File: config.mk
export PLATFORM = ihp-sg13g2
export DESIGN_NAME = rice_demapper
export DESIGN_NICKNAME = d
export VERILOG_FILES = /design/src/rtl/rice_demapper.sv
export SDC_FILE = /design/constraint.sdc
export NUM_CORES = 1
export LEC_CHECK = 0
export CORE_MARGIN = 24
export CORE_UTILIZATION = 40
export CTS_CLUSTER_DIAMETER = 80
export CTS_CLUSTER_SIZE = 4
export DETAILED_ROUTE_END_ITERATION = 10
export DONT_BUFFER_PORTS = 1
export GPL_TIMING_DRIVEN = 0
export PLACE_DENSITY = 0.56
export SYNTH_ARGS = -nofsm -noshare
export SYNTH_HDL_FRONTEND = slang
export SYNTH_SLANG_ARGS = --single-unit
File: constraint.sdc
create_clock -name iClk -period 1.4 [get_ports iClk]
set_clock_uncertainty 0.05 [all_clocks]
set_input_delay 0.07 -clock iClk [delete_from_list [all_inputs] [get_ports iClk]]
set_output_delay 0.07 -clock iClk [all_outputs]
set_load 0.03 [all_outputs]
File: src/rtl/rice_demapper.sv
// ---------------------------------------------------------------------------
// rice_demapper
//   Final stage of the FLAC decoder's Rice residual path. Reassembles one
//   Rice codeword from its unary quotient and k-bit binary remainder into the
//   unsigned folded value, un-folds (zig-zag decodes) it into a signed
//   two's-complement residual and registers the result for the predictor.
//   Free-running: one codeword per clock, one clock of latency, no handshake.
//
// Ports
//   iClk        in   1        sole clock, rising edge
//   iRst        in   1        asynchronous, active-high reset (clears oData)
//   iRiceParam  in   PARAM_W  Rice parameter k of the current codeword
//   iMSB        in   DATA_W   quotient (number of unary zeros)
//   iLSB        in   DATA_W   remainder, right-aligned; bits >= k ignored
//   oData       out  DATA_W   signed residual, registered
// ---------------------------------------------------------------------------
module rice_demapper #(
    parameter int DATA_W  = 16,
    parameter int PARAM_W = 4
) (
    input  logic                     iClk,
    input  logic                     iRst,
    input  logic [PARAM_W-1:0]       iRiceParam,
    input  logic [DATA_W-1:0]        iMSB,
    input  logic [DATA_W-1:0]        iLSB,
    output logic signed [DATA_W-1:0] oData
);

    // Zig-zag decode: even codes map to non-negative values, odd codes to
    // negative ones. ~(u >> 1) equals -((u >> 1) + 1) without needing a
    // wider adder.
    function automatic logic signed [DATA_W-1:0] unfold(input logic [DATA_W-1:0] u);
        logic [DATA_W-1:0] half;
        half = u >> 1;
        return u[0] ? $signed(~half) : $signed(half);
    endfunction

    logic [DATA_W-1:0]        remMask_p0;
    logic [DATA_W-1:0]        folded_p0;
    logic signed [DATA_W-1:0] residual_p0;
    logic signed [DATA_W-1:0] residual_p1;

    // ---- stage p0: fold and unfold (combinational) ----
    // The mask is built by shifting ones left and inverting, so k=0 yields an
    // all-zero mask and quotient bits shifted past the top are simply lost.
    always_comb begin
        remMask_p0  = ~({DATA_W{1'b1}} << iRiceParam);
        folded_p0   = (iMSB << iRiceParam) | (iLSB & remMask_p0);
        residual_p0 = unfold(folded_p0);
    end

    // ---- stage p1: output register ----
    always_ff @(posedge iClk or posedge iRst) begin
        if (iRst) begin
            residual_p1 <= '0;
        end else begin
            residual_p1 <= residual_p0;
        end
    end

    assign oData = residual_p1;

endmodule

==> results.md, run 1 <==
- Leakage: 246 nW
- Syn Nets: between 150 and 200
- Core Region: approximately 0.0066 sq mm
- PortBufs: 0
- Worst endpoint data arrival time: between 1 and 1.5 ns
- Max-fanout violation count: 0
- Seq/Total Area, Yosys: 0.279
- Top Ports: 54
- Max Cap Violations: 0
- Setup bufs post-CTS: 0
- Max reg flops: 16
- Synth area leaders: dfrbpq_1 (28%), mux4_1 (15%), mux2_1 (12%), mux2_2 (8.5%), buf_8 (5.9%)
- Status: complete, no violations
- Die Wd: about 130 microns
- Largest fanout on the critical path: 8
- Cell Area, Synth: about 0.0028 sq mm
- Vias in the first global route: between 1000 and 1500
- Setup TNS Final: 0 ns
- Synth Instances: 137
- Crit. End Element: flop
- Clk slew on worst S/H paths: ~0.030 ns
- Final core occ: 0.453
- WHS Path Cells: 2
- HPWL after DPL: 5410 microns
- Final nets: 195
- Standard-cell rows: 21
- Clk sinks: 16
- Clock Path Buffers: 2
- Hold Violations, Final: 0
- Layout area overhead: 6.64%
- Initial antenna violation count: 0
- DR vias/cell: between 7 and 8
- Inserted Clock Buffers: 5
- Ys Warns: 1
- Worst setup SP type: input port
- Slew at the pin closest to its max-slew limit: between 0.2 and 0.25 ns
- N_taps: 0
- Drt wl/cell: about 40 microns
- Register area: just under 800 sq um
- Total number of vias: ~1100
- Multi-input gate area: around 0.0017 sq mm
- #FFs+latches synth: 16
- Avg Cell Area, Syn: ~21 sq um
- Number of remaining DRC errors: 0
- Worst min-delay path class: input port to flop
- CP Class: input port to flop
- Unrepaired setup endpoints after global routing: no
- Final slew viol count: 0
- Pwr/cell area: 439 mW/mm^2
- Final period util: 0.948
- Die H: 132 microns
- Pin count of the biggest net entering global routing: 9
- Critical Path RT: 1.40 ns
- RePlAce Congestion: 0.515
- Fin crit period: about 1.3 ns
- Total Routing Usage GR: 0.0488
- 1st-iter DRT viols: 76
- Synth area leader: dfrbpq_1
- Post-place instance area: 0.00290 sq mm
- Maximum VDD drop: between 2 and 3 mV
- Ant diodes: 0
- Most frequent cells in the layout: mux2_1 (19), dfrbpq_1 (16), mux2_2 (12)
- Yosys cell types: 27
- Commonest non-fill, non-tap cell in the layout: mux2_1
- Max_slew headroom: 0.907
- TritonCTS clock tree: done
- Share of Yosys cell area claimed by the top area cell type: 0.279
- Design area: about 0.003 sq mm
- Total wire length: between 6000 and 7000 microns
- Initial core utilization: 0.424
- Remaining Overflow, GRT: 0
- Antenna viol nets, final: 0
- Fill cell count: around 400
- CTS root buffer: buf_4
- Setup Viol. Count Final: 0
- Die area: about 0.017 sq mm
- Fmax: about 0.75 GHz
- Share of cells above drive strength 1: 0.232
- First-pass GRT wire length: 9230 microns
- Number of H-tree levels: 2
- Drt first pass iters: 4
[cells by family (layout without fill, tap and decap cells)]
group                     after synthesis  after routing  share of synthesized area
buffers and inverters                  15             33                      0.120
DFF                                    16             16                      0.279
muxes                                  42             42                      0.357
and+or+nand+nor                        28             28                     0.0864
xor gates and xnor gates               15             15                     0.0774
AOI/OAI and AO/OA                      21             21                     0.0812
[per-layer routing]
layer	wire, microns	global-route usage
Metal2	3240	0.119
Metal3	2910	0.0801
Metal4	77	0
Metal5	0	0
[critical path, cell delays in order]
cell	delay, ns
buf_8	0.05
buf_2	0.15
buf_8	0.11
buf_2	0.17
buf_8	0.12
buf_2	0.13
mux2_2	0.22
a221oi_1	0.17
xnor2_1	0.12
[power by group]
part / internal (mW) / switching, mW / total (mW)
clock network: 0.130 / 0.0856 / 0.216
logic: 0.182 / 0.121 / 0.303
registers: 0.706 / 0.0932 / 0.799
[worst paths after layout]
path / slack [ns] / startpoint / end
worst max-delay path: 0.07 / iRiceParam[0] / oData[8]
min in group asynchronous: 0.21 / iRst / oData[2]
max in group asynchronous: 1.06 / iRst / oData[4]
worst min-delay path: 0.004 / iLSB[4] / oData[3]
[synth_stat cells, drive strengths merged]
| library cell | n |
|---|---|
| inv | 4 |
| nor3 | 3 |
| nand2 | 5 |
| nand3 | 1 |
| mux4 | 11 |
| mux2 | 31 |
| nor2b | 4 |
| nand3b | 1 |
| a21o | 2 |
| a21oi | 4 |
| dfrbpq | 16 |
| nand4 | 1 |
| buf | 11 |
| a221oi | 4 |
| nor2 | 7 |
| o21ai | 6 |
| xnor2 | 6 |
| and2 | 3 |
| nand2b | 1 |
| a22oi | 5 |
| or2 | 2 |
| xor2 | 9 |
[stage by stage]
| step | power (mW) | hold slack, ns | worst slack [ns] | std cells |
|---|---|---|---|---|
| 6_report | 1.32 | 0.00404 | 0.0725 | 155 |
| 4_1_cts | 1.33 | 0.00812 | 0.0599 | 155 |
| 3_5_place_dp | 1.11 | 0.186 | -0.436 | 149 |
| 2_1_floorplan | 1.05 | 0.167 | 0.438 | 137 |
| 5_1_grt | 1.38 | 0.0121 | 0.0202 | 155 |
| 3_3_place_gp | 1.10 | 0.188 | 0.382 | 137 |
[what timing repair did]
action,4_1_cts,5_1_grt
cloned,0,0
resized for setup,5,1
endpoints found under the hold margin,1,0
hold buffers,1,0
endpoints found under the setup margin,10,3
[cell type report]
class,count,share of cell area
flip-flops and latches,16,0.261
plain buffers,11,0.105
repair buffers,13,0.0381
clock buffers,5,0.0242
multi-input cells,106,0.564
inverters,4,0.00726
Power figures use the tool's default switching activity.
==> run 2: changes to the inputs <==
REMOVE_ABC_BUFFERS = 1   (was unset)
==> results.md, run 2 (synthesis gave the netlist of run 1 again) <==
- Die Wd: 132 microns
- Ant diodes: 0
- Clk sinks: 16
- Standard-cell rows: 21
- Fin crit period: approximately 1.1 ns
- Crit. End Element: flop
- 1st-iter DRT viols: 39
- HPWL after DPL: between 4000 and 5000 microns
- DR vias/cell: roughly 7.4
- Worst min-delay path class: input port to flop
- Commonest non-fill, non-tap cell in the layout: mux2_1
- Slew at the pin closest to its max-slew limit: approximately 0.22 ns
- CTS root buffer: buf_4
- CP Class: input port to flop
- Drt first pass iters: 4
- Drt wl/cell: around 39 microns
- Pin count of the biggest net entering global routing: 31
- Number of H-tree levels: 2
- Max_slew headroom: 0.914
- Die area: roughly 0.017 sq mm
- Fill cell count: roughly 420
- Hold Violations, Final: 1
- Antenna viol nets, final: 0
- Inserted Clock Buffers: 5
- TritonCTS clock tree: done
- Clock group share of total power: 0.176
- Min Hold Slack: -0.00514 ns
- Crit-path cells: or2_1 > nor2_2 > mux2_1 > buf_1 > buf_1 > xor2_1
- Delay-heaviest family, CP: buffers and inverters
- Sequential power share: 0.642
- Hold Buf Count CTS: 2
- Top Ports: 54
- Die H: about 130 microns
- Worst setup SP type: input port
- Setup bufs post-CTS: 0
- RePlAce Congestion: ~0.54
- Fmax: slightly above 0.9 GHz
- Clk slew on worst S/H paths: ~0.030 ns
- Unrepaired setup endpoints after global routing: no
- Max reg flops: 16
- Status: finished with violations
- Final period util: 0.771
- Failing checks: hold timing
- Share of cells above drive strength 1: 0.137
- Remaining Overflow, GRT: 0
- CP Buf/Inv Count: 2
- CP peak stage delay: around 0.26 ns
- First-pass GRT wire length: about 8000 microns
- Critical Path RT: between 1 and 1.5 ns
- Max-fanout violation count: 0
- Number of remaining DRC errors: 0
- Leakage: 258 nW
- Total wire length: 5430 microns
- Setup Viol. Count Final: 0
- Initial antenna violation count: 0
- Worst path slowest cell: buf_1
- Clock Path Buffers: 2
- Setup TNS Final: 0 ns
- Pwr/cell area: between 400 and 500 mW/mm^2
- Vias in the first global route: about 1100
- Total Routing Usage GR: 0.0426
- Core Region: 0.00663 sq mm
- Int Pwr: between 0.9 and 1 mW
- Total number of vias: ~1000
- WHS Path Cells: 2
- Crit-path most repeated cell: buf_1
- Max Cap Violations: 0
- N_taps: 0
- Final slew viol count: 0
- P_sw: about 0.26 mW
- Post-cts sizing count: 0
- Most frequent cells in the layout: mux2_1 (19), dfrbpq_1 (16), mux2_2 (12)
- Final nets: 179
- Initial core utilization: 0.424
- CP Depth: 6
- Maximum VDD drop: approximately 2.7 mV
- Comb power frac: 0.182
- Switch share: 0.212
- Worst endpoint data arrival time: 1.08 ns
- Largest fanout on the critical path: 16
- PortBufs: 0
- Layout area overhead: -5.61%
[run 2: through the flow]
step | instance area [sq um] | power [mW] | setup WS (ns) | std cells | util
6_report | 2660 | 1.24 | 0.320 | 139 | 0.401
3_5_place_dp | 2530 | 1.03 | 0.108 | 131 | 0.382
4_1_cts | 2640 | 1.25 | 0.289 | 138 | 0.398
5_1_grt | 2660 | 1.30 | 0.241 | 139 | 0.401
3_3_place_gp | 2500 | 1.03 | 0.303 | 126 | 0.377
2_1_floorplan | 2500 | 0.985 | 0.428 | 126 | -
[run 2: power groups by stage]
stage | combinational [mW] | clock [mW] | sequential, mW
2_1_floorplan | 0.190 | 0 | 0.795
4_1_cts | 0.226 | 0.224 | 0.804
3_3_place_gp | 0.216 | 0 | 0.809
5_1_grt | 0.248 | 0.245 | 0.807
3_5_place_dp | 0.222 | 0 | 0.809
6_report | 0.226 | 0.219 | 0.799
[run 2: worst paths after layout]
kind                          startpoint         to
min                        iRiceParam[3]   oData[8]
max in group asynchronous           iRst  oData[12]
min in group asynchronous           iRst   oData[6]
max                        iRiceParam[1]   oData[4]
[run 2: layout make-up]
cell class / count / area (sq um) / share of cell area
clock buffers: 5 / 72.6 / 0.0273
inverters: 4 / 21.8 / 0.00820
flip-flops and latches: 16 / 784 / 0.295
repair buffers: 8 / 85.3 / 0.0321
multi-input cells: 106 / 1690 / 0.637
[run 2: layer usage]
metal / up-vias / track usage / wire length (microns)
Metal4: 0 / 0 / 69
Metal2: 477 / 0.0989 / 2620
Metal3: 19 / 0.0740 / 2740
Metal1: 534 / - / -
Metal5: - / 0 / 0
